The PDK used here is IHP SG13G2 with a modified .lib file: the timing, capacitance and power values were changed, while the .lef, .gds and wire RC files are unchanged. All results below are for the modified .lib, and differ from what the original PDK gives.

File: src/rtl/cpu_pkg.sv
`default_nettype none
// +----------------------------------------------------------------------+
// | cpu_pkg: shared constants and loader state encoding for the 16-bit CPU |
// | Revision: 1.0                                                          |
// +----------------------------------------------------------------------+
package cpu_pkg;

  localparam int N      = 16;
  localparam int ADDR_W = 8;
  localparam int CHK_W  = 16;

  typedef enum logic [3:0] {
    ST_IDLE   = 4'd0,
    ST_LEN_LO = 4'd1,
    ST_LEN_HI = 4'd2,
    ST_DAT_LO = 4'd3,
    ST_DAT_HI = 4'd4,
    ST_CHK_LO = 4'd5,
    ST_CHK_HI = 4'd6,
    ST_DONE   = 4'd7,
    ST_ERR    = 4'd8
  } loader_state_t;

endpackage : cpu_pkg
`default_nettype wire

File: src/rtl/byte_pair_assembler.sv
`default_nettype none
// +----------------------------------------------------------------------+
// | byte_pair_assembler: latches a low byte, emits {hi, lo} on the high    |
// | byte with a word-valid strobe. Revision: 1.0                           |
// +----------------------------------------------------------------------+
module byte_pair_assembler (
  input  logic        clk,
  input  logic        rst,
  input  logic [7:0]  byte_in,
  input  logic        byte_fire,
  input  logic        hi_phase,
  output logic [15:0] word,
  output logic        word_valid
);

  logic [7:0] r_lo;

  always_ff @(posedge clk) begin
    if (rst) begin
      r_lo <= 8'd0;
    end else if (byte_fire && !hi_phase) begin
      r_lo <= byte_in;
    end
  end

  // Word is presented combinationally so the FSM can act in the handshake cycle.
  assign word       = {byte_in, r_lo};
  assign word_valid = byte_fire && hi_phase;

endmodule : byte_pair_assembler
`default_nettype wire

File: src/rtl/imem_loader.sv
`default_nettype none
// +----------------------------------------------------------------------+
// | imem_loader: byte-stream program loader for the instruction memory    |
// | write port, with length check, checksum and CPU hold. Revision: 1.0   |
// +----------------------------------------------------------------------+
module imem_loader #(
  parameter int N      = 16,
  parameter int ADDR_W = 8,
  parameter int DEPTH  = 256
) (
  input  logic              clk,
  input  logic              rst,
  input  logic              start,
  input  logic [7:0]        byte_in,
  input  logic              byte_valid,
  output logic              byte_ready,
  output logic              mem_we,
  output logic [ADDR_W-1:0] mem_addr,
  output logic [N-1:0]      mem_wdata,
  output logic              cpu_hold,
  output logic              busy,
  output logic              done,
  output logic              error
);

  import cpu_pkg::*;

  loader_state_t     r_state;
  loader_state_t     w_next;

  logic [ADDR_W:0]   r_idx;
  logic [ADDR_W:0]   r_len;
  logic [CHK_W-1:0]  r_acc;
  logic              r_we;
  logic [ADDR_W-1:0] r_addr;
  logic [N-1:0]      r_wdata;

  logic              w_fire;
  logic              w_hi_phase;
  logic              w_start_ok;
  logic [15:0]       w_word;
  logic              w_word_valid;
  logic [ADDR_W:0]   w_idx_inc;
  logic              w_len_over;
  logic              w_len_zero;
  logic              w_last;
  logic              w_chk_ok;

  assign w_fire     = byte_valid && byte_ready;
  assign w_hi_phase = (r_state == ST_LEN_HI) || (r_state == ST_DAT_HI) ||
                      (r_state == ST_CHK_HI);
  assign w_start_ok = start && ((r_state == ST_IDLE) || (r_state == ST_DONE) ||
                                (r_state == ST_ERR));

  byte_pair_assembler u_asm (
    .clk        (clk),
    .rst        (rst),
    .byte_in    (byte_in),
    .byte_fire  (w_fire),
    .hi_phase   (w_hi_phase),
    .word       (w_word),
    .word_valid (w_word_valid)
  );

  // Index is one bit wider than the address so LEN == DEPTH terminates cleanly.
  assign w_idx_inc  = r_idx + {{ADDR_W{1'b0}}, 1'b1};
  assign w_len_over = (32'(w_word) > DEPTH);
  assign w_len_zero = (w_word == 16'd0);
  assign w_last     = (w_idx_inc == r_len);
  assign w_chk_ok   = (w_word == r_acc);

  // State register
  always_ff @(posedge clk) begin
    if (rst) begin
      r_state <= ST_IDLE;
    end else begin
      r_state <= w_next;
    end
  end

  // Next-state logic
  always_comb begin
    w_next = r_state;
    case (r_state)
      ST_IDLE, ST_DONE, ST_ERR: begin
        if (start) w_next = ST_LEN_LO;
      end
      ST_LEN_LO: begin
        if (w_fire) w_next = ST_LEN_HI;
      end
      ST_LEN_HI: begin
        if (w_fire) begin
          if (w_len_over)      w_next = ST_ERR;
          else if (w_len_zero) w_next = ST_CHK_LO;
          else                 w_next = ST_DAT_LO;
        end
      end
      ST_DAT_LO: begin
        if (w_fire) w_next = ST_DAT_HI;
      end
      ST_DAT_HI: begin
        if (w_fire) w_next = w_last ? ST_CHK_LO : ST_DAT_LO;
      end
      ST_CHK_LO: begin
        if (w_fire) w_next = ST_CHK_HI;
      end
      ST_CHK_HI: begin
        if (w_fire) w_next = w_chk_ok ? ST_DONE : ST_ERR;
      end
      default: w_next = ST_IDLE;
    endcase
  end

  // Moore outputs; hold stays up through ERR so a corrupt image never runs.
  always_comb begin
    byte_ready = 1'b0;
    busy       = 1'b0;
    done       = 1'b0;
    error      = 1'b0;
    cpu_hold   = 1'b0;
    case (r_state)
      ST_LEN_LO, ST_LEN_HI, ST_DAT_LO, ST_DAT_HI, ST_CHK_LO, ST_CHK_HI: begin
        byte_ready = 1'b1;
        busy       = 1'b1;
        cpu_hold   = 1'b1;
      end
      ST_DONE: done = 1'b1;
      ST_ERR: begin
        error    = 1'b1;
        cpu_hold = 1'b1;
      end
      default: ;
    endcase
  end

  // Counters, checksum and memory write port
  always_ff @(posedge clk) begin
    if (rst) begin
      r_idx   <= '0;
      r_len   <= '0;
      r_acc   <= '0;
      r_we    <= 1'b0;
      r_addr  <= '0;
      r_wdata <= '0;
    end else begin
      r_we <= 1'b0;
      if (w_start_ok) begin
        r_idx <= '0;
        r_acc <= '0;
      end
      if (w_fire && (r_state == ST_LEN_HI)) begin
        r_len <= w_word[ADDR_W:0];
      end
      if (w_word_valid && (r_state == ST_DAT_HI)) begin
        r_we    <= 1'b1;
        r_addr  <= r_idx[ADDR_W-1:0];
        r_wdata <= w_word;
        r_acc   <= r_acc + w_word;
        r_idx   <= w_idx_inc;
      end
    end
  end

  assign mem_we    = r_we;
  assign mem_addr  = r_addr;
  assign mem_wdata = r_wdata;

endmodule : imem_loader
`default_nettype wire

File: config.mk
export PLATFORM = ihp-sg13g2
export DESIGN_NAME = imem_loader
export DESIGN_NICKNAME = d
export VERILOG_FILES = /design/src/rtl/cpu_pkg.sv /design/src/rtl/byte_pair_assembler.sv /design/src/rtl/imem_loader.sv
export SDC_FILE = /design/constraint.sdc
export NUM_CORES = 1
export LEC_CHECK = 0
export BUFFER_PORTS_ARGS = -buffer_cell sg13g2_buf_1
export CAP_MARGIN = 10
export CORE_MARGIN = 22
export CORE_UTILIZATION = 55
export CTS_CLUSTER_SIZE = 5
export DETAILED_ROUTE_END_ITERATION = 6
export LIB_FILES = /design/modified/sg13g2_stdcell_typ_1p20V_25C.lib
export PLACE_DENSITY = 0.87
export SETUP_SLACK_MARGIN = 0.5
export SLEW_MARGIN = 20
export SYNTH_ARGS = -nofsm -noshare
export SYNTH_HDL_FRONTEND = slang
export SYNTH_SLANG_ARGS = --single-unit
File: constraint.sdc
create_clock -name clk -period 2.3 [get_ports clk]
set_input_delay 0.345 -clock clk [delete_from_list [all_inputs] [get_ports clk]]
set_output_delay 0.345 -clock clk [all_outputs]
set_load 0.01 [all_outputs]
File: ihp-sg13g2_excerpts/config.mk
# Some lines of ihp-sg13g2/config.mk
# A value set with ?= is a default, which the design's own settings replace.
export DONT_USE_CELLS += \
sg13g2_lgcp_1 \
sg13g2_sighold \
sg13g2_slgcp_1 \
sg13g2_dfrbp_2
export CORE_MARGIN ?= 17.5
export PLACE_DENSITY ?= 0.65
export MIN_ROUTING_LAYER    ?= Metal2
export MAX_ROUTING_LAYER    ?= Metal5
File: ihp-sg13g2_excerpts/tech.lef
# Some lines of ihp-sg13g2/lef/sg13g2_tech.lef
LAYER Metal2
  TYPE ROUTING ;
  DIRECTION VERTICAL ;
  PITCH 0.48 ;
  WIDTH 0.20 ;
END Metal2
LAYER Metal3
  TYPE ROUTING ;
  DIRECTION HORIZONTAL ;
  PITCH 0.42 ;
  WIDTH 0.20 ;
END Metal3
LAYER Metal4
  TYPE ROUTING ;
  DIRECTION VERTICAL ;
  PITCH 0.48 ;
  WIDTH 0.20 ;
END Metal4
LAYER Metal5
  TYPE ROUTING ;
  DIRECTION HORIZONTAL ;
  PITCH 0.42 ;
  WIDTH 0.20 ;
END Metal5
# Some lines of ihp-sg13g2/lef/sg13g2_stdcell.lef
SITE CoreSite
  CLASS CORE ;
  SIZE 0.48 BY 3.78 ;
END CoreSite
File: ihp-sg13g2_excerpts/setRC.tcl
# Some lines of ihp-sg13g2/setRC.tcl
# kohm/um and pF/um, for estimates until the routed wires are extracted.
set_layer_rc -layer Metal2 -resistance 2.53519E-03 -capacitance 1.69121E-04
set_layer_rc -layer Metal3 -resistance 1.54329E-03 -capacitance 1.82832E-04
set_layer_rc -layer Metal4 -resistance 6.31424E-04 -capacitance 1.66454E-04
set_layer_rc -layer Metal5 -resistance 6.84051E-04 -capacitance 8.57431E-05
set_wire_rc -signal -resistance 2.07259E-03 -capacitance 1.73072E-04
set_wire_rc -clock -resistance 2.48603E-03 -capacitance 1.44812E-04
File: ihp-sg13g2_excerpts/modified/cells.lib
/* Modified .lib (not the original IHP SG13G2 values) */
/* An excerpt, not the whole library; the values are the modified ones that the flow read. Cells:
   for some kinds of gate, the type with the most total area after synthesis (run 1). Some cells of
   the worst setup path after synthesis (run 1) are included. Some of that path's arcs have their
   delay table, with only the index points near the path's slews and loads. Of an arc's conditions,
   only those that set its delay on the path are kept. Further tables are examples, with their first
   few index points only. Everything else is left out. */
/* /design/modified/sg13g2_stdcell_typ_1p20V_25C.lib (modified) */
library (sg13g2_stdcell_typ_1p20V_25C) {
  delay_model : table_lookup;
  capacitive_load_unit (1,pf);
  leakage_power_unit : "1pW";
  time_unit : "1ns";
  voltage_unit : "1V";
  input_threshold_pct_fall : 50;
  input_threshold_pct_rise : 50;
  nom_voltage : 1.2;
  output_threshold_pct_fall : 50;
  output_threshold_pct_rise : 50;
  slew_lower_threshold_pct_fall : 20;
  slew_lower_threshold_pct_rise : 20;
  slew_upper_threshold_pct_fall : 80;
  slew_upper_threshold_pct_rise : 80;
  power_lut_template (POWER_7x7ds1) {
    variable_1 : input_transition_time;
    variable_2 : total_output_net_capacitance;
  }
  lu_table_template (TIMING_DELAY_7x7ds1) {
    variable_1 : input_net_transition;
    variable_2 : total_output_net_capacitance;
  }
  power_lut_template (passive_POWER_7x1ds1) {
    variable_1 : input_transition_time;
  }
  cell (sg13g2_a21oi_1) {
    area : 9.072;
    cell_leakage_power : 149.965;
    pin (Y) {
      direction : "output";
      function : "!((A1*A2)+B1)";
      internal_power () {
        related_pin : "B1";
        rise_power (POWER_7x7ds1) {
          index_1 ("0.0186, 0.0966");
          index_2 ("0.001, 0.0234");
          values ( \
            "0.00171973, 0.00206285", \
            "0.00167415, 0.00187201" \
          );
        }
      }
    }
    pin (A1) {
      direction : "input";
      capacitance : 0.00334545;
    }
    pin (A2) {
      direction : "input";
      capacitance : 0.00338493;
    }
    pin (B1) {
      direction : "input";
      capacitance : 0.0031949;
    }
  }
  cell (sg13g2_a21oi_2) {
    area : 14.5152;
    pin (Y) {
      direction : "output";
      function : "!((A1*A2)+B1)";
      timing () {
        related_pin : "A1";
        timing_sense : negative_unate;
        timing_type : combinational;
        cell_fall (TIMING_DELAY_7x7ds1) {
          index_1 ("0.0186, 0.0966, 0.174");
          index_2 ("0.001, 0.0468, 0.078");
          values ( \
            "0.0451181, 0.167036, 0.247281", \
            "0.0796549, 0.219575, 0.300396", \
            "0.100832, 0.265611, 0.351086" \
          );
        }
      }
    }
    pin (A1) {
      direction : "input";
      capacitance : 0.00645247;
    }
    pin (A2) {
      direction : "input";
      capacitance : 0.00674911;
    }
    pin (B1) {
      direction : "input";
      capacitance : 0.00626052;
    }
  }
  cell (sg13g2_and2_1) {
    area : 9.072;
    cell_leakage_power : 301.366;
    pin (X) {
      direction : "output";
      function : "(A*B)";
    }
    pin (A) {
      direction : "input";
      capacitance : 0.00226288;
    }
    pin (B) {
      direction : "input";
      capacitance : 0.00225715;
    }
  }
  cell (sg13g2_and2_2) {
    area : 10.8864;
    pin (X) {
      direction : "output";
      function : "(A*B)";
      timing () {
        related_pin : "B";
        timing_sense : positive_unate;
        timing_type : combinational;
        cell_rise (TIMING_DELAY_7x7ds1) {
          index_1 ("0.0186, 0.0966, 0.174");
          index_2 ("0.001, 0.0468, 0.078");
          values ( \
            "0.133028, 0.252896, 0.320699", \
            "0.184778, 0.305733, 0.373619", \
            "0.222696, 0.346354, 0.414317" \
          );
        }
      }
    }
    pin (A) {
      direction : "input";
      capacitance : 0.00225939;
    }
    pin (B) {
      direction : "input";
      capacitance : 0.00227237;
    }
  }
  cell (sg13g2_buf_1) {
    area : 7.2576;
    cell_leakage_power : 159.96;
    pin (X) {
      direction : "output";
      function : "A";
    }
    pin (A) {
      direction : "input";
      capacitance : 0.00233129;
    }
  }
  cell (sg13g2_buf_8) {
    area : 23.5872;
    pin (X) {
      direction : "output";
      function : "A";
      timing () {
        related_pin : "A";
        timing_sense : positive_unate;
        timing_type : combinational;
        cell_rise (TIMING_DELAY_7x7ds1) {
          index_1 ("0.0186, 0.0966, 0.174");
          index_2 ("0.001, 0.1872, 0.312");
          values ( \
            "0.0676032, 0.15574, 0.208819", \
            "0.113351, 0.202911, 0.25581", \
            "0.143114, 0.23505, 0.287835" \
          );
        }
      }
    }
    pin (A) {
      direction : "input";
      capacitance : 0.00882275;
    }
  }
  cell (sg13g2_dfrbpq_1) {
    area : 48.9888;
    cell_leakage_power : 1041.45;
    pin (Q) {
      direction : "output";
      function : "IQ";
      timing () {
        related_pin : "CLK";
        timing_sense : non_unate;
        timing_type : rising_edge;
        cell_rise (TIMING_DELAY_7x7ds1) {
          index_1 ("0.0186, 0.0966");
          index_2 ("0.001, 0.0234, 0.039");
          values ( \
            "0.212584, 0.301316, 0.360226", \
            "0.263681, 0.353195, 0.412262" \
          );
        }
      }
    }
    pin (CLK) {
      direction : "input";
      capacitance : 0.00240962;
      internal_power () {
        rise_power (passive_POWER_7x1ds1) {
          index_1 ("0.0186, 0.0966, 0.174");
          values ( \
            "0.0122619, 0.0118332, 0.0118625" \
          );
        }
      }
    }
    pin (D) {
      direction : "input";
      capacitance : 0.00123507;
    }
    pin (RESET_B) {
      direction : "input";
      capacitance : 0.00442539;
    }
    ff (IQ,IQN) {
      clear : "RESET_B'";
      clocked_on : "CLK";
      next_state : "D";
    }
  }
  cell (sg13g2_inv_1) {
    area : 5.4432;
    cell_leakage_power : 66.7834;
    pin (Y) {
      direction : "output";
      function : "!(A)";
      timing () {
        related_pin : "A";
        timing_sense : negative_unate;
        timing_type : combinational;
        cell_rise (TIMING_DELAY_7x7ds1) {
          index_1 ("0.0186, 0.0966, 0.174");
          index_2 ("0.001, 0.0234, 0.039");
          values ( \
            "0.0236494, 0.0976314, 0.147358", \
            "0.0458084, 0.146486, 0.198193", \
            "0.0568782, 0.185185, 0.242923" \
          );
        }
      }
    }
    pin (A) {
      direction : "input";
      capacitance : 0.0029248;
    }
  }
  cell (sg13g2_mux2_1) {
    area : 18.144;
    cell_leakage_power : 514.849;
    pin (X) {
      direction : "output";
      function : "(!S*A0)+(S*A1)";
      timing () {
        related_pin : "A0";
        timing_sense : positive_unate;
        timing_type : combinational;
        cell_rise (TIMING_DELAY_7x7ds1) {
          index_1 ("0.0186, 0.0966");
          index_2 ("0.001, 0.0234");
          values ( \
            "0.0707639, 0.134018", \
            "0.102573, 0.166126" \
          );
        }
      }
    }
    pin (A0) {
      direction : "input";
      capacitance : 0.00211322;
    }
    pin (A1) {
      direction : "input";
      capacitance : 0.0021923;
    }
    pin (S) {
      direction : "input";
      capacitance : 0.00383824;
    }
  }
  cell (sg13g2_nand2_1) {
    area : 7.2576;
    cell_leakage_power : 178.74;
    pin (Y) {
      direction : "output";
      function : "!(A*B)";
      timing () {
        related_pin : "A";
        timing_sense : negative_unate;
        timing_type : combinational;
        cell_rise (TIMING_DELAY_7x7ds1) {
          index_1 ("0.0186, 0.0966");
          index_2 ("0.001, 0.0234, 0.039");
          values ( \
            "0.025217, 0.0964149, 0.144407", \
            "0.0485132, 0.143759, 0.193463" \
          );
        }
      }
      internal_power () {
        related_pin : "B";
        rise_power (POWER_7x7ds1) {
          index_1 ("0.0186, 0.0966");
          index_2 ("0.001, 0.0234");
          values ( \
            "0.00180306, 0.00193944", \
            "0.00166205, 0.00181361" \
          );
        }
      }
    }
    pin (A) {
      direction : "input";
      capacitance : 0.00277049;
    }
    pin (B) {
      direction : "input";
      capacitance : 0.002859;
    }
  }
  cell (sg13g2_nor2_1) {
    area : 7.2576;
    cell_leakage_power : 85.4112;
    pin (Y) {
      direction : "output";
      function : "!(A+B)";
      timing () {
        related_pin : "A";
        timing_sense : negative_unate;
        timing_type : combinational;
        cell_rise (TIMING_DELAY_7x7ds1) {
          index_1 ("0.0966, 0.174");
          index_2 ("0.001, 0.0234, 0.039");
          values ( \
            "0.0964476, 0.299939, 0.432358", \
            "0.115348, 0.339858, 0.473966" \
          );
        }
      }
    }
    pin (A) {
      direction : "input";
      capacitance : 0.00301027;
    }
    pin (B) {
      direction : "input";
      capacitance : 0.00288987;
    }
  }
  cell (sg13g2_o21ai_1) {
    area : 9.072;
    cell_leakage_power : 164.632;
    pin (Y) {
      direction : "output";
      function : "!((A1+A2)*B1)";
      timing () {
        related_pin : "A1";
        timing_sense : negative_unate;
        timing_type : combinational;
        cell_rise (TIMING_DELAY_7x7ds1) {
          index_1 ("0.0186, 0.0966, 0.174");
          index_2 ("0.001, 0.0234");
          values ( \
            "0.102936, 0.344386", \
            "0.146836, 0.394289", \
            "0.175381, 0.436998" \
          );
        }
      }
    }
    pin (A1) {
      direction : "input";
      capacitance : 0.0028321;
    }
    pin (A2) {
      direction : "input";
      capacitance : 0.0028061;
    }
    pin (B1) {
      direction : "input";
      capacitance : 0.00269609;
    }
  }
  cell (sg13g2_or2_1) {
    area : 9.072;
    cell_leakage_power : 134.427;
    pin (X) {
      direction : "output";
      function : "(A+B)";
      timing () {
        related_pin : "A";
        timing_sense : positive_unate;
        timing_type : combinational;
        cell_rise (TIMING_DELAY_7x7ds1) {
          index_1 ("0.0186, 0.0966, 0.174");
          index_2 ("0.001, 0.0234");
          values ( \
            "0.0896231, 0.194522", \
            "0.148713, 0.254445", \
            "0.18682, 0.293934" \
          );
        }
      }
    }
    pin (A) {
      direction : "input";
      capacitance : 0.00214781;
    }
    pin (B) {
      direction : "input";
      capacitance : 0.00199849;
    }
  }
  cell (sg13g2_tiehi) {
    area : 7.2576;
    cell_leakage_power : 84.7765;
    pin (L_HI) {
      direction : "output";
      function : "1";
    }
  }
  cell (sg13g2_xnor2_1) {
    area : 14.5152;
    cell_leakage_power : 280.464;
    pin (Y) {
      direction : "output";
      function : "!(A^B)";
    }
    pin (A) {
      direction : "input";
      capacitance : 0.00646506;
    }
    pin (B) {
      direction : "input";
      capacitance : 0.00585156;
    }
  }
  cell (sg13g2_xor2_1) {
    area : 14.5152;
    pin (X) {
      direction : "output";
      function : "(A^B)";
      timing () {
        related_pin : "B";
        timing_sense : positive_unate;
        timing_type : combinational;
        when : "!A";
        cell_rise (TIMING_DELAY_7x7ds1) {
          index_1 ("0.0186, 0.0966");
          index_2 ("0.001, 0.0234");
          values ( \
            "0.0613842, 0.166745", \
            "0.0870643, 0.194206" \
          );
        }
      }
    }
    pin (A) {
      direction : "input";
      capacitance : 0.00660706;
    }
    pin (B) {
      direction : "input";
      capacitance : 0.00590595;
    }
  }
}
Results with the modified .lib:
* Word-level counts from Yosys, hierarchy flattened
Index checks and enable logic that the tools add are counted.
Storage, ports and cells: bits in registers 71, input bits 12, output and inout port bits 30, logic and storage cells 67
Cells by class: add/subtract/negate cells 2, order comparisons 1, eq/ne operators 17, mux-type cells 21, reduce and logical (&&, ||, !) cells 18
Operators with widths (count):
- 2-to-1 mux 4 bit | 9
- 2-to-1 mux 16 bit | 2
- one-hot mux 4 bit (7 select lines) | 1
- 2-to-1 mux 9 bit | 2
- adder 16 bit | 1
- == test 16 bit | 1
- == test 4 x 3 -> 1 bit, second input constant | 4
- > comparator 16 x 9 -> 1 bit, second input constant | 1
- logical NOT 16 bit | 1
- != test 2 x 1 -> 1 bit, second input constant | 6
- adder 9 x 1 -> 9 bit, second input constant | 1
- == test 9 bit | 1
- == test 4 x 2 -> 1 bit, second input constant | 2
- AND reduction 7 bit | 1
- OR reduction 7 bit | 1
- logical AND 1 bit | 6
- 2-to-1 mux 3 bit | 2
- OR reduction 6 bit | 1
- 2-to-1 mux 1 bit | 5
- == test 4 x 1 -> 1 bit, second input constant | 1
- == test 4 bit, second input constant | 1
- logical NOT 4 bit | 1
- logical OR 1 bit | 4
- OR reduction 3 bit | 1
- 3 further kinds | 3

* Logic depth before layout (Yosys ltp)
Gate-level depths: netlist (run 1).
word-level depth 7, gate-level depth with buffers 15, depth with buffers taken out 10

* Modules after synthesis
Synthesis (run 1) repeated with hierarchy kept, for this count alone.
Second synthesis, totals: cells, all modules 584, area, all modules 8298.3 µm²
Modules (own cells, without submodules):
- imem_loader | instances 1, cells an instance 540, area an instance 7519.9 µm², sequential area each 3086.3 µm²
- byte_pair_assembler | instances 1, cells an instance 44, area an instance 778.4 µm², sequential area each 391.9 µm²

* Worst setup path before layout (run 1)
No wires, ideal clock.
path type reg-to-reg, start point register r_idx[3], end point register r_state[2], setup time 0.176 ns, arrival 2.219 ns, data required time 2.124 ns, slack -0.095 ns, cell stages (with the launch flop) 16, path buffers 5, clock period less this slack 2.395 ns, cell sequence dfrbpq_1 > buf_8 > and4_1 > buf_2 > and2_2 > buf_8 > and2_1 > buf_2 > and2_2 > buf_8 > xor2_1 > a21o_1 > a21oi_2 > nor4_2 > a221oi_1 > nor2_1
On the way: word-level cells in the longest chain between the ends 5
RTL lines:
- start, declared | line imem_loader.sv:31 | logic [ADDR_W:0] r_idx;
- start signal, assigned | line imem_loader.sv:159 | r_idx <= w_idx_inc;
- adder 9 x 1 -> 9 bit | line imem_loader.sv:66 | assign w_idx_inc = r_idx + {{ADDR_W{1'b0}}, 1'b1};
- == test 9 bit | line imem_loader.sv:69 | assign w_last = (w_idx_inc == r_len);
- 2-to-1 mux 3 bit | line imem_loader.sv:102 | if (w_fire) w_next = w_last ? ST_CHK_LO : ST_DAT_LO;
- 2-to-1 mux 4 bit | line imem_loader.sv:102
- one-hot mux 4 bit (7 select lines) | line imem_loader.sv:84 | case (r_state)
- end signal, assigned | line imem_loader.sv:77 | r_state <= w_next;
- end, declared | line imem_loader.sv:28 | loader_state_t r_state;
No other way between the ends. The select of a mux whose other input is x is not followed. A chain may end at the register's enable or synchronous reset.

* Worst setup path in the final report (run 1)
start point register r_acc[1], end point register r_acc[15]
On the way: word-level cells in the longest chain between the ends 2
RTL lines:
- start, declared | line imem_loader.sv:33 | logic [CHK_W-1:0] r_acc;
- start signal, assigned | line imem_loader.sv:158 | r_acc <= r_acc + w_word;
- adder 16 bit | line imem_loader.sv:158
- 2-to-1 mux 16 bit | line imem_loader.sv:154 | if (w_word_valid && (r_state == ST_DAT_HI)) begin
No other way between the ends.

* Cells and area after synthesis (run 1), for the excerpt's cell types
Cells by type:
- dfrbpq_1 | count 71, area 3478.2 µm²
- a21oi_1 | count 65, area 589.7 µm²
- nand2_1 | count 80, area 580.6 µm²
- nor2_1 | count 58, area 420.9 µm²
- o21ai_1 | count 39, area 353.8 µm²
- xnor2_1 | count 24, area 348.4 µm²
- buf_1 | count 46, area 333.8 µm²
- buf_8 | count 9, area 212.3 µm²
- and2_1 | count 20, area 181.4 µm²
- mux2_1 | count 7, area 127.0 µm²
- inv_1 | count 19, area 103.4 µm²
- xor2_1 | count 7, area 101.6 µm²
- a21oi_2 | count 3, area 43.5 µm²
- or2_1 | count 4, area 36.3 µm²
- and2_2 | count 2, area 21.8 µm²
- tiehi | count 1, area 7.3 µm²
- other types (17) | count 149, area 1655.9 µm²
- all cells | count 604, area 8595.9 µm²

* Slew, load and delay along the worst setup path after synthesis (run 1)
No wires, ideal clock.
Launch: path type reg-to-reg, clock arrival at the launching flip-flop 0.0000 ns
Arcs:
- dfrbpq_1 | timing arc CLK->Q, transitions rise->rise, input transition 0.0000 ns, load capacitance 0.0090 pF, arc delay 0.2319 ns, arrival at the output 0.2319 ns
- buf_8 | timing arc A->X, transitions rise->rise, input transition 0.0649 ns, load capacitance 0.0210 pF, arc delay 0.1043 ns, arrival at the output 0.3362 ns
- and4_1 | timing arc D->X, transitions rise->rise, input transition 0.0316 ns, load capacitance 0.0027 pF, arc delay 0.2322 ns, arrival at the output 0.5684 ns
- buf_2 | timing arc A->X, transitions rise->rise, input transition 0.0586 ns, load capacitance 0.0110 pF, arc delay 0.1097 ns, arrival at the output 0.6781 ns
- and2_2 | timing arc B->X, transitions rise->rise, input transition 0.0434 ns, load capacitance 0.0090 pF, arc delay 0.1704 ns, arrival at the output 0.8485 ns
- buf_8 | timing arc A->X, transitions rise->rise, input transition 0.0616 ns, load capacitance 0.0176 pF, arc delay 0.1007 ns, arrival at the output 0.9492 ns
- and2_1 | timing arc B->X, transitions rise->rise, input transition 0.0295 ns, load capacitance 0.0027 pF, arc delay 0.1240 ns, arrival at the output 1.0733 ns
- buf_2 | timing arc A->X, transitions rise->rise, input transition 0.0416 ns, load capacitance 0.0121 pF, arc delay 0.1019 ns, arrival at the output 1.1752 ns
- and2_2 | timing arc B->X, transitions rise->rise, input transition 0.0453 ns, load capacitance 0.0090 pF, arc delay 0.1716 ns, arrival at the output 1.3468 ns
- buf_8 | timing arc A->X, transitions rise->rise, input transition 0.0616 ns, load capacitance 0.0210 pF, arc delay 0.1024 ns, arrival at the output 1.4492 ns
- xor2_1 | timing arc B->X, transitions rise->rise, input transition 0.0314 ns, load capacitance 0.0032 pF, arc delay 0.0758 ns, arrival at the output 1.5250 ns
- a21o_1 | timing arc A2->X, transitions rise->rise, input transition 0.0476 ns, load capacitance 0.0064 pF, arc delay 0.1426 ns, arrival at the output 1.6676 ns
- a21oi_2 | timing arc A1->Y, transitions rise->fall, input transition 0.0533 ns, load capacitance 0.0058 pF, arc delay 0.0740 ns, arrival at the output 1.7416 ns
- nor4_2 | timing arc A->Y, transitions fall->rise, input transition 0.0585 ns, load capacitance 0.0056 pF, arc delay 0.2230 ns, arrival at the output 1.9646 ns
- a221oi_1 | timing arc A2->Y, transitions rise->fall, input transition 0.1680 ns, load capacitance 0.0030 pF, arc delay 0.1507 ns, arrival at the output 2.1152 ns
- nor2_1 | timing arc A->Y, transitions fall->rise, input transition 0.1184 ns, load capacitance 0.0012 pF, arc delay 0.1039 ns, arrival at the output 2.2191 ns
At the end point: arrival 2.2191 ns, data required time 2.1240 ns, slack -0.0952 ns

Results with the modified .lib:
==> impl.org, run 1 <==
** Timing
- Unrepaired setup endpoints after global routing :: true
- Time the worst path needs with I/O delays and setup :: ~2.6 ns
- Actual transition at the worst max-transition pin :: 0.357 ns
- Number of endpoints with negative hold slack in the final report :: 0
- Peak clock frequency supported by timing :: 383 MHz
- Final period utilization :: 114%
- On the final layout, the worst clock skew is between 0.005 and 0.006 ns.
- Count of final setup violators :: 7
- The max-fanout violation count came to 1.
- Measured against its own limit, the worst slew margin works out to between 80% and 90%.
- The number of slew-limit violations in the final report was 0.
- Setup slack on the critical path of the routed design comes to -0.314 ns.
- Hold slack final :: 0.185 ns

** Global routing
- First-pass GRT wire length :: 29.5 mm
- Number of antenna violations at the first check in global routing :: 0
- Total global-route track usage :: 8.81%
- Global-route congestion overflow total :: 0
- Entering global routing, the biggest net connects 17 pins.
- Number of global-route vias before repair :: 4678

** Detailed routing
- The final route contains 5260 vias.
- DRC violation count after routing :: 0
- Length of routed Metal4 wiring :: 2.25 mm
- Routed wire length on Metal3 :: approximately 7.5 mm
- In this run the remaining antenna-violating nets after routing total 0.
- Starting DRT DRC Count :: 532
- Total routed wire length on the Metal2 layer :: 10.7 mm
- Highest layer used for signal routing :: Metal5
- DR WL/cell :: 24.5 microns
- Total wirelength of the detailed-routed design :: just over 20 mm
- The first detailed-routing pass ran for 4 iterations.
- Using the TritonRoute via totals, the vias-per-cell ratio works out to ~6.3.

** Worst hold path
- Worst hold-check path type :: input port to flop
- The startpoint identified for the worst hold timing path is byte_in[1].

** Floorplan
- The floorplan step defined a die boundary enclosing 28600 sq um.
- During I/O placement, the number of pins put on the boundary was 42.
- Initial standard-cell utilization of the core :: 56.9%
- Number of tapcells :: 0
- The initialized floorplan defines 32 standard-cell rows.
- From bottom edge to top edge, the die measures 169 microns.
- Area of the core :: 15100 sq um
- The die is ~170 microns wide.

** Power and ir drop
- The worst-case IR drop observed on VDD is 7.03 mV.
- In this run the static leakage power is 0.508 uW.
- PD cells :: 386 nW/um^2
- After layout, the design draws a total of 4230 uW.

** Cells and area
- The final layout contains roughly 840 nets.
- 0 antenna diodes ended up in the layout.
- Proportion of layout cells with a drive suffix above 1 :: 17.2%
- From synthesis to final layout, the design area changed by 27.7%.
- Fillers :: 637

** Clock tree
- TritonCTS built the clock tree.
- Clock-pin slew of the registers on the worst-case setup and hold paths :: 0.04 ns
- Counting the buffers created by CTS gives 17.
- CTS built an H-tree with a depth of 4.
- The tree is rooted in a buf_4.
- Sink count of the clock tree :: 71
- The clock reaches the later pin of the worst-skew pair after 0.42 ns.
- The number of hold buffers added after CTS was 0.
- Max Buffers Root-to-Sink :: 2

** Logic synthesis
- Yosys cell types :: 33
- Synthesized area :: 8600 sq um
- Post-synthesis instance total :: approximately 600
- For this run, the number of Yosys warnings is 1.
- Register area share after synthesis :: 40.5%
- Post-synthesis register bit count :: 71
- Main flop type after synthesis :: dfrbpq_1
- Synthesized area divided by synthesized cell count :: about 14 sq um

** Worst setup path
- The worst setup path is captured at a flop.
- The worst register-to-register path begins at r_acc[1].
- Max incr delay on CP :: 0.34 ns
- Worst-path maximum fanout :: 6
- At the worst endpoint, the required time is 2.56 ns.
- Critical Path Source Type :: flop
- The setup path with the least slack is of type flop to flop.
- Critical Path, Cell by Cell :: nor2_2, a221oi_1, a21o_1, a21o_2, buf_1, a221oi_1, a21oi_2, a221oi_1, nor4_2, a21o_1, a21o_1
- Launch point of the worst path :: r_acc[1]
- CP Buf/Inv Count :: 1
- Worst-path cell with the longest stage delay :: nor4_2
- Data on the critical path arrives at its endpoint at 2.88 ns.
- Top cell family by delay on the critical path :: compound AO/OA/AOI/OAI gates

** Run status
- Status :: finished with violations
- The checks that failed: fanout limit, setup timing.

** Placed design
- Buffers placed on the I/O ports in this run total 41.
- After legalization and detailed placement, the total HPWL measured 13.9 mm.
- Routability-driven placement finished with a final weighted congestion of 0.495.

** Flow run
- Max-cap violations in this run came to 0.
cell usage in the layout (no fill, tap or decap), types with 16 or more instances in the layout:
master / instances
buf_1: 165
nand2_1: 77
a22oi_1: 18
a21o_1: 19
buf_8: 22
tiehi: 71
and2_1: 19
dfrbpq_2: 16
a21oi_1: 54
dfrbpq_1: 55
xnor2_1: 24
nand2b_1: 17
buf_2: 35
o21ai_1: 39
nor2_1: 43
worst reg2reg max path, stage by stage, from the launching register on:
cell	delay (ns)
dfrbpq_2	0.29
nor2_2	0.10
a221oi_1	0.32
a21o_1	0.27
a21o_2	0.21
buf_1	0.13
a221oi_1	0.15
a21oi_2	0.14
a221oi_1	0.16
nor4_2	0.34
a21o_1	0.22
a21o_1	0.12
per-layer routing:
layer,vias to the layer above,GRT usage (%)
Metal4,4,0.651
Metal1,2503,-
Metal5,-,0
Metal3,387,11.8
Metal2,2366,24.4
through the flow:
stage          instance area (sq um)  setup slack, ns  setup TNS [ns]  instances  utilization (%)
2_1_floorplan                   9160         -0.00716        -0.00716        674                -
3_3_place_gp                    9490          -0.0113         -0.0113        745             62.8
3_5_place_dp                    9490           -0.240          -0.489        745             62.8
4_1_cts                        10400           -0.129          -0.285        807             68.7
5_1_grt                        11000           -0.451           -2.37        838             72.7
6_report                       11000           -0.314           -1.41        838             72.7
logic make-up after synthesis:
logic type	count (synthesis)	synth area share [%]
xor+xnor	31	5.23
flops	71	40.5
simple gates	249	24.8
other cells	1	0.0844
buf+inv	85	8.78
mux	7	1.48
compound gates	160	19.2
final cells by class:
class,count,area (sq um),share of cell area [%]
inverters,19,114,1.04
multi-input cells,447,4600,41.9
tie cells,71,515,4.69
clock buffers,26,474,4.31
flip-flops and latches,71,3510,32.0
repair buffers,204,1770,16.1
power breakdown:
group / switching, uW / internal (uW)
Clock: 352 / 706
Combinational: 660 / 454
Sequential: 66.5 / 1990
Total: 1080 / 3150
cell usage after synthesis (all sizes together), types with 3 or more instances:
cell    count  area [sq um]
nand3      13           118
mux2        7           127
o21ai      39           354
nor3       20           189
and3        3          38.1
nor4       14           196
nand4       4          43.5
a21oi      68           633
nor2b       7          63.5
xor2        7           102
nor2       58           421
a21o       22           279
buf        66           651
dfrbpq     71          3480
a22oi      18           195
or2         4          36.3
and2       22           203
inv        19           103
xnor2      24           348
a221oi     13           189
nand2      82           602
nand2b     18           163
sequential cells by signal (all words and copies together) (netlist names):
name,count
mem_wdata,16
u_asm.r_lo,8
r_state,4
r_idx,9
mem_we,1
r_len,9
mem_addr,8
r_acc,16
path summary, 6_finish.rpt:
| check | to | slack [ns] | cells past startpoint |
|---|---|---|---|
| worst max-delay path | r_acc[15] | -0.31 | 11 |
| worst max register to register | r_acc[15] | -0.31 | 11 |
| worst min register to register | mem_addr[6] | 0.40 | 2 |
| worst min-delay path | mem_wdata[9] | 0.18 | 3 |
timing repair:
action / CTS / global route
setup buffers: 36 / 31
pin swaps: 32 / 61
setup endpoints to repair: 62 / 46
gates resized for setup: 41 / 66
Power figures use the tool's default switching activity.
==> run 2: changes to the inputs <==
==> constraint.sdc (replaced) <==
create_clock -name clk -period 2.2 [get_ports clk]
set_input_delay 0.33 -clock clk [delete_from_list [all_inputs] [get_ports clk]]
set_output_delay 0.33 -clock clk [all_outputs]
set_load 0.01 [all_outputs]
Results with the modified .lib:
==> impl.org, run 2 (synthesis gave the netlist of run 1 again) <==
** Run status
- Status :: finished with violations
- Failing checks :: fanout limit, setup timing

** Timing
- Count of final setup violators :: 13 (+6)
- The number of hold violations in the final report was 0 (unchanged).
- Peak clock frequency supported by timing :: 378 MHz (-1.2%)
- The least setup slack across all paths after layout was -0.446 ns (-0.132 ns).
- The headroom to the max-slew limit came to 86.5% (+0.69 points).
- The final setup TNS was -3.03 ns (-1.63 ns).
- Final Max Slew Viols :: 0 (unchanged)
- Clock tree skew after final layout :: 0.0118 ns (+0.00652 ns)
- Max-fanout violation count :: 1 (unchanged)
- Unrepaired setup endpoints after global routing :: true
- Actual transition at the worst max-transition pin :: 0.339 ns (-0.0172 ns)
- The final period utilization was 120% (+6.6 points).
- The worst hold slack is 0.210 ns (+0.0251 ns).
- The shortest clock period the worst path allows after layout is 2.65 ns (+0.0321 ns).

** Detailed routing
- DR WL/cell :: 27.7 microns (+13%)
- Ratio of routed vias to standard cells :: 6.51 (+3.7%)
- The DRC marker count from the first detailed-route iteration is 717 (+35%).
- The post-detailed-route DRC marker count is 0 (unchanged).
- The number of vias in the routed layout was 5591 (+6.3%).
- Total iterations of the first detailed-routing run :: 5 (+1)
- The remaining antenna violation count came to 0 (unchanged).
- The post-detailed-routing wire length was 23.8 mm (+16%).

** Flow run
- Number of max-capacitance violations reported :: 0 (unchanged)

** Power and ir drop
- The static power due to leakage is 0.480 uW (-5.5%).
- PD cells :: 408 nW/um^2 (+5.9%)
- Worst VDD drop :: 6.45 mV (-8.3%)

** Clock tree
- The clock insertion delay at the later pin of the skew report is 0.43 ns (about the same).
- TritonCTS built the clock tree.
- Number of clock buffers inserted by TritonCTS :: 17 (unchanged)
- Max Buffers Root-to-Sink :: 2 (unchanged)
- Root Buffer Master :: buf_4
- Htree depth :: 4 (unchanged)
- The clock-pin slew reported for the worst setup and hold paths after clock tree synthesis was 0.04 ns (about the same).
- The TritonCTS sink count came to 71 (unchanged).
- The cts-stage hold buffer count is 0 (unchanged).

** Global routing
- Maximum number of pins on one net before global-route repair :: 17 (unchanged)
- Total global-route track usage :: 9.73% (+0.92 points)
- The sum of overflow across all layers after global routing was 0 (unchanged).
- The number of global-route vias before repair was 4744 (+1.4%).
- Number of antenna violations at the first check in global routing :: 0 (unchanged)
- The first-pass GRT wire length was 31.7 mm (+7.4%).

** Worst setup path
- Following the worst setup path forward leads to its endpoint at r_acc[14].
- The endpoint identified for the worst register-to-register timing path is r_acc[14].
- The register-to-register path setup slack is -0.45 ns (-0.13 ns).
- FF-to-FF path depth :: 12 (+1)
- Critical Path, Cell by Cell :: nor2_2, a221oi_1, buf_1, a21o_1, a221oi_1, nand2b_2, a21o_1, buf_2, nor3_2, xnor2_1, nand2b_1, a221oi_1
- Worst-path maximum fanout :: 5 (-1)
- The most critical setup path has its startpoint at r_acc[1].
- Dominant cell type by count on the critical path :: a221oi_1
- The critical path is of the flop to flop type.
- The worst register-to-register path begins at r_acc[1].
- Worst-path cell with the longest stage delay :: dfrbpq_2
- The worst path required time is 2.39 ns (-0.17 ns).
- Crit path capture type :: flop
- The arrival time at the worst endpoint came to 2.84 ns (-0.04 ns).
- STA classifies the critical path startpoint as a flop.
- Max incr delay on CP :: 0.30 ns (-0.04 ns)

** Cells and area
- The final cell count without fillers came to 859 (+2.5%).
- The fraction of layout cells with a size suffix above 1 came to 22.0% (+4.8 points).
- In the layout the commonest cells are 170 x buf_1, 71 x tiehi, 60 x nand2_1.
- Nets@finish :: 858 (+1.8%)
- Synth-to-Final Area Change :: 35.3%
- Fillers :: 563 (-12%)
- Leaving out fill and tap cells, the most frequent cell in the layout is buf_1.
- The count of antenna diodes in the layout was 0 (unchanged).
- Share of the core filled with cells in the final layout :: 77.0% (+4.3 points)

** Floorplan
- The horizontal die dimension is 169 microns (unchanged).
- The number of top-level pins was 42 (unchanged).
- The initial core utilization was 56.9% (unchanged).
- The die outline area came to 28600 sq um (unchanged).
- The core box area was 15100 sq um (unchanged).
- The tapcell count is 0 (unchanged).
- The number of cell rows came to 32 (unchanged).
- The height of the die is 169 microns (unchanged).

** Placed design
- Total placed cells including tap cells :: 769 (+3.2%)
- Post-place setup slack :: -0.196 ns (+0.0444 ns)
- The half-perimeter wire length after placement came to 14.0 mm (+0.44%).
- The final weighted congestion of routability-driven global placement was 0.492 (-0.61%).
- The number of port buffers was 41 (unchanged).

** Worst hold path
- Worst hold-check path type :: input port to flop
- The hold path depth was 3 (unchanged).
==> run 2: cell types whose count changed in the layout (fill, tap and decap cells not counted), moves of 5 or more <==
cell     previous run  this run
nand2_1            77        60
nand2_2             5        22
a21oi_1            54        41
a21oi_2            14        27
buf_16              3        10
buf_1             165       170
buf_8              22        27
==> run 2: worst min path at each step <==
stage / start / endpoint / slack, ns
2_1_floorplan: mem_wdata[11] / mem_wdata[11] / 0.41
4_1_cts: byte_in[0] / mem_wdata[8] / 0.21
3_5_place_dp: mem_addr[7] / mem_addr[7] / 0.39
5_1_grt: byte_in[0] / mem_wdata[8] / 0.20
3_3_place_gp: mem_addr[3] / mem_addr[3] / 0.38
6_report: byte_in[0] / mem_wdata[8] / 0.21
==> run 2: area by class of cell <==
class	instances	area (sq um)	area share (%)
Timing Repair Buffer	219	2240	19.3
Clock buffer	32	517	4.45
Multi-Input combinational cell	447	4740	40.8
Tie cell	71	515	4.43
Inverter	19	112	0.967
Sequential cell	71	3500	30.1
==> run 2: critical path: cells and delay by family, from the launching register on <==
family / cells / cell delay [ns]
AO/OA/AOI/OAI: 5 / 1.08
XOR/XNOR: 1 / 0.10
buffers and inverters: 2 / 0.29
flip-flops: 1 / 0.30
AND/OR/NAND/NOR: 4 / 0.63
==> run 2: report_power, final <==
part           internal (uW)  switching [uW]
combinational            661             773
sequential              2080            69.6
clock                    774             388
total                   3520            1230
==> run 2: through the flow <==
step	instance area (sq um)	power [uW]
floorplan	9240	2780
global placement	9720	3030
detailed placement	9720	3090
CTS	10700	4360
global route	11600	4900
finish	11600	4750
==> run 2: timing repair <==
action / in CTS / in global routing
gates resized for setup: 66 / 100
setup buffers: 31 / 27
cloned: 0 / 0
endpoints found under the setup margin: 65 / 54
pin swaps: 44 / 83
==> run 2: metal layers <==
| metal | vias up | share of wire (%) | track usage (%) | routed length (microns) |
|---|---|---|---|---|
| Metal2 | 2521 | 49 | 26.7 | 11700 |
| Metal1 | 2540 | - | - | - |
| Metal4 | 10 | 15 | 1.16 | 3580 |
| Metal3 | 520 | 36 | 12.9 | 8490 |
| Metal5 | - | 0.11 | 0 | 27 |
==> run 3: changes to the inputs <==
--- a/config.mk
+++ b/config.mk
@@ -13,6 +13,7 @@
 export DETAILED_ROUTE_END_ITERATION = 6
 export LIB_FILES = /design/modified/sg13g2_stdcell_typ_1p20V_25C.lib
 export PLACE_DENSITY = 0.87
+export REMOVE_ABC_BUFFERS = 1
 export SETUP_SLACK_MARGIN = 0.5
 export SLEW_MARGIN = 20
 export SYNTH_ARGS = -nofsm -noshare
Results with the modified .lib:
==> impl.org, run 3 (synthesis gave the netlist of run 1 again) <==
** Timing
- The headroom to the max-slew limit is 86.5% (about the same).
- The final period utilization is 119% (-1.7 points).
- Actual transition at the worst max-transition pin :: 0.338 ns (-0.000955 ns)
- Peak clock frequency supported by timing :: 383 MHz (+1.4%)
- The setup violation total in the final timing report is 13 (unchanged).
- The least setup slack across all paths after layout is -0.410 ns (+0.0367 ns).
- Unrepaired setup endpoints after global routing :: true
- The largest clock skew in the final design is 0.00875 ns (-0.00307 ns).
- The number of hold violations in the final report was 0 (unchanged).
- Final sum of negative setup slack :: -2.69 ns (+0.347 ns)
- Final Max Slew Viols :: 0 (unchanged)
- The max-fanout violation count is 1 (unchanged).
- The shortest clock period the worst path allows after layout came to 2.61 ns (-0.0367 ns).

** Run status
- The run finished, with violations left.
- Failing checks :: fanout limit, setup timing

** Worst setup path
- The highest net fanout along the worst path is 7 (+2).
- Top cell family by delay on the critical path :: compound AO/OA/AOI/OAI gates
- Among all stages on the critical path, the largest delay is contributed by dfrbpq_2.
- The buffer and inverter count on the worst path is 3 (+1).
- Register-to-register setup slack :: -0.41 ns (+0.04 ns)
- The worst register-to-register path ends at r_acc[15].
- FF-to-FF path depth :: 13 (+1)
- The total stage count of the critical path came to 13 (+1).
- Worst endpoint required time :: 2.47 ns (+0.08 ns)
- The largest incremental delay on the critical path was 0.31 ns (about the same).
- Critical Setup Path Class :: flop to flop
- Traced cell by cell, the critical path runs through nor2_2, a221oi_1, buf_1, buf_1, a21o_1, a21o_2, a221oi_1, a21o_1, nor4_2, nor4_2, buf_1, nor4_2, a21o_1.
- STA classifies the critical path endpoint as a flop.
- STA classifies the critical path startpoint as a flop.
- Data arrival, critical path :: 2.88 ns (+0.04 ns)
- The startpoint identified for the worst register-to-register timing path is r_acc[2].

** Clock tree
- CTS tree :: done
- Htree depth :: 4 (unchanged)
- The clock insertion delay at the later pin of the skew report came to 0.43 ns (about the same).
- The maximum clock path buffer count came to 2 (unchanged).
- The TritonCTS buffer count is 17 (unchanged).
- The TritonCTS sink count came to 71 (unchanged).
- Hold bufs inserted after CTS :: 0 (unchanged)
- The clock-pin slew reported for the worst setup and hold paths after clock tree synthesis was 0.05 ns (about the same).
- Root Buffer Master :: buf_4

** Detailed routing
- DRC violation count after routing :: 0 (unchanged)
- Total iterations of the first detailed-routing run :: 4 (-1)
- Total number of vias :: 5330 (-4.7%)
- The mean number of vias per cell came to 6.35 (-2.4%).
- Total wirelength of the detailed-routed design :: 21.8 mm (-8.7%)
- The post-detailed-route wirelength per cell is 25.9 microns (-6.5%).
- The remaining antenna violation count was 0 (unchanged).
- The DRC marker count from the first detailed-route iteration is 425 (-41%).

** Cells and area
- In the layout the commonest cells are 148 x buf_1, 71 x tiehi, 67 x nand2_1.
- The sequential cell area in the final layout was 3500 sq um (-0.10%).
- Synth-to-Final Area Change :: 32.1%
- The library cell used most frequently in the layout, excluding fill and tap cells, is buf_1.
- The area taken by multi-input logic gates was 4660 sq um (-1.6%).
- Fillers :: 626 (+11%)
- Nets@finish :: 844 (-1.6%)
- Proportion of layout cells with a drive suffix above 1 :: 20.6% (-1.4 points)
- Number of antenna cells inserted :: 0 (unchanged)

** Power and ir drop
- The static power due to leakage is 0.485 uW (+1.1%).
- The switching share of total power is 25.9% (about the same).
- The maximum vdd drop came to 8.38 mV (+30%).
- Overall power :: 4770 uW (+0.49%)
- The relative contribution of sequential cells to total power is 45.1% (-0.2 points).
- Clock group share of total power :: 23.2% (-1.3 points)
- Net Sw Power :: 1240 uW (+0.43%)
- The combinational group share of total power came to 31.7% (+1.5 points).
- PD cells :: 420 nW/um^2 (+2.9%)
- The total internal power came to 3530 uW (+0.51%).

** Floorplan
- The initial core utilization was 56.9% (unchanged).
- Die H :: 169 microns (unchanged)
- The core box area is 15100 sq um (unchanged).
- Floorplan row count :: 32 (unchanged)
- Area of the die :: 28600 sq um (unchanged)
- Count of pins on the block boundary :: 42 (unchanged)
- The horizontal die dimension came to 169 microns (unchanged).
- Number of tapcells :: 0 (unchanged)

** Global routing
- Number of global-route vias before repair :: 4743 (-0.021%)
- Global-route congestion overflow total :: 0 (unchanged)
- Number of antenna violations at the first check in global routing :: 0 (unchanged)
- First-pass GRT wire length :: 30.0 mm (-5.3%)
- Maximum number of pins on one net before global-route repair :: 17 (unchanged)
- Total global-route track usage :: 9.04% (-0.69 points)

** Placed design
- The half-perimeter wire length after placement is 13.4 mm (-3.9%).
- Final Wtd Congestion :: 0.488 (-0.65%)
- The number of port buffers is 41 (unchanged).

** Flow run
- Number of max-capacitance violations reported :: 0 (unchanged)

** Worst hold path
- Worst hold-check path type :: input port to flop
- Min-delay src :: byte_in[5]
- The hold path depth came to 3 (unchanged).
- The path with the worst hold slack has its endpoint at u_asm.r_lo[5].
[run 3: what timing repair did]
action / in CTS / in global routing
setup buffers: 25 / 23
setup endpoints to repair: 67 / 71
pin swaps: 32 / 63
gates resized for setup: 60 / 96
[run 3: worst max-delay path by stage]
| stage | startpoint | endpoint |
|---|---|---|
| after floorplan | r_state[2] | r_acc[0] |
| after global placement | u_asm.r_lo[1] | r_acc[7] |
| after detailed placement | r_acc[2] | r_acc[7] |
| final | r_acc[2] | r_acc[15] |
| after CTS | r_acc[2] | r_acc[15] |
| after global routing | r_acc[2] | r_acc[15] |
[run 3: final cells by class]
type,count,share of cell area (%)
clock buffers,26,4.17
repair buffers,205,18.3
multi-input cells,447,41.1
flip-flops and latches,71,30.8
inverters,19,1.09
tie cells,71,4.54
[run 3: metrics by stage]
stage | setup slack, ns | util [%] | hold WS (ns) | instances | area (sq um)
finish | -0.410 | 75.3 | 0.235 | 839 | 11400
CTS | -0.179 | 69.9 | 0.231 | 816 | 10600
floorplan | -0.247 | - | 0.398 | 608 | 8450
detailed placement | -0.281 | 63.8 | 0.389 | 765 | 9630
global route | -0.525 | 75.3 | 0.242 | 839 | 11400
global placement | -0.122 | 63.8 | 0.382 | 765 | 9630
[run 3: layer usage]
layer | routed length (microns) | vias up | track usage, %
Metal4 | 2780 | 6 | 1.08
Metal5 | 28 | - | 0
Metal1 | - | 2506 | -
Metal3 | 7660 | 417 | 11.8
Metal2 | 11300 | 2401 | 25.1
[run 3: power groups by stage]
| stage | logic (uW) | clock network, uW | registers (uW) |
|---|---|---|---|
| after floorplan | 476 | 0 | 2180 |
| after global placement | 831 | 0 | 2160 |
| after detailed placement | 865 | 0 | 2160 |
| after CTS | 1070 | 1110 | 2140 |
| after global routing | 1600 | 1180 | 2160 |
| final | 1510 | 1110 | 2150 |
[run 3: worst reg2reg max path: stages (launching register included)]
cell and delay, ns:
dfrbpq_2 0.31, nor2_2 0.10, a221oi_1 0.24, buf_1 0.16
buf_1 0.09, a21o_1 0.16, a21o_2 0.21, a221oi_1 0.13
a21o_1 0.22, nor4_2 0.25, nor4_2 0.15, buf_1 0.12
nor4_2 0.15, a21o_1 0.15
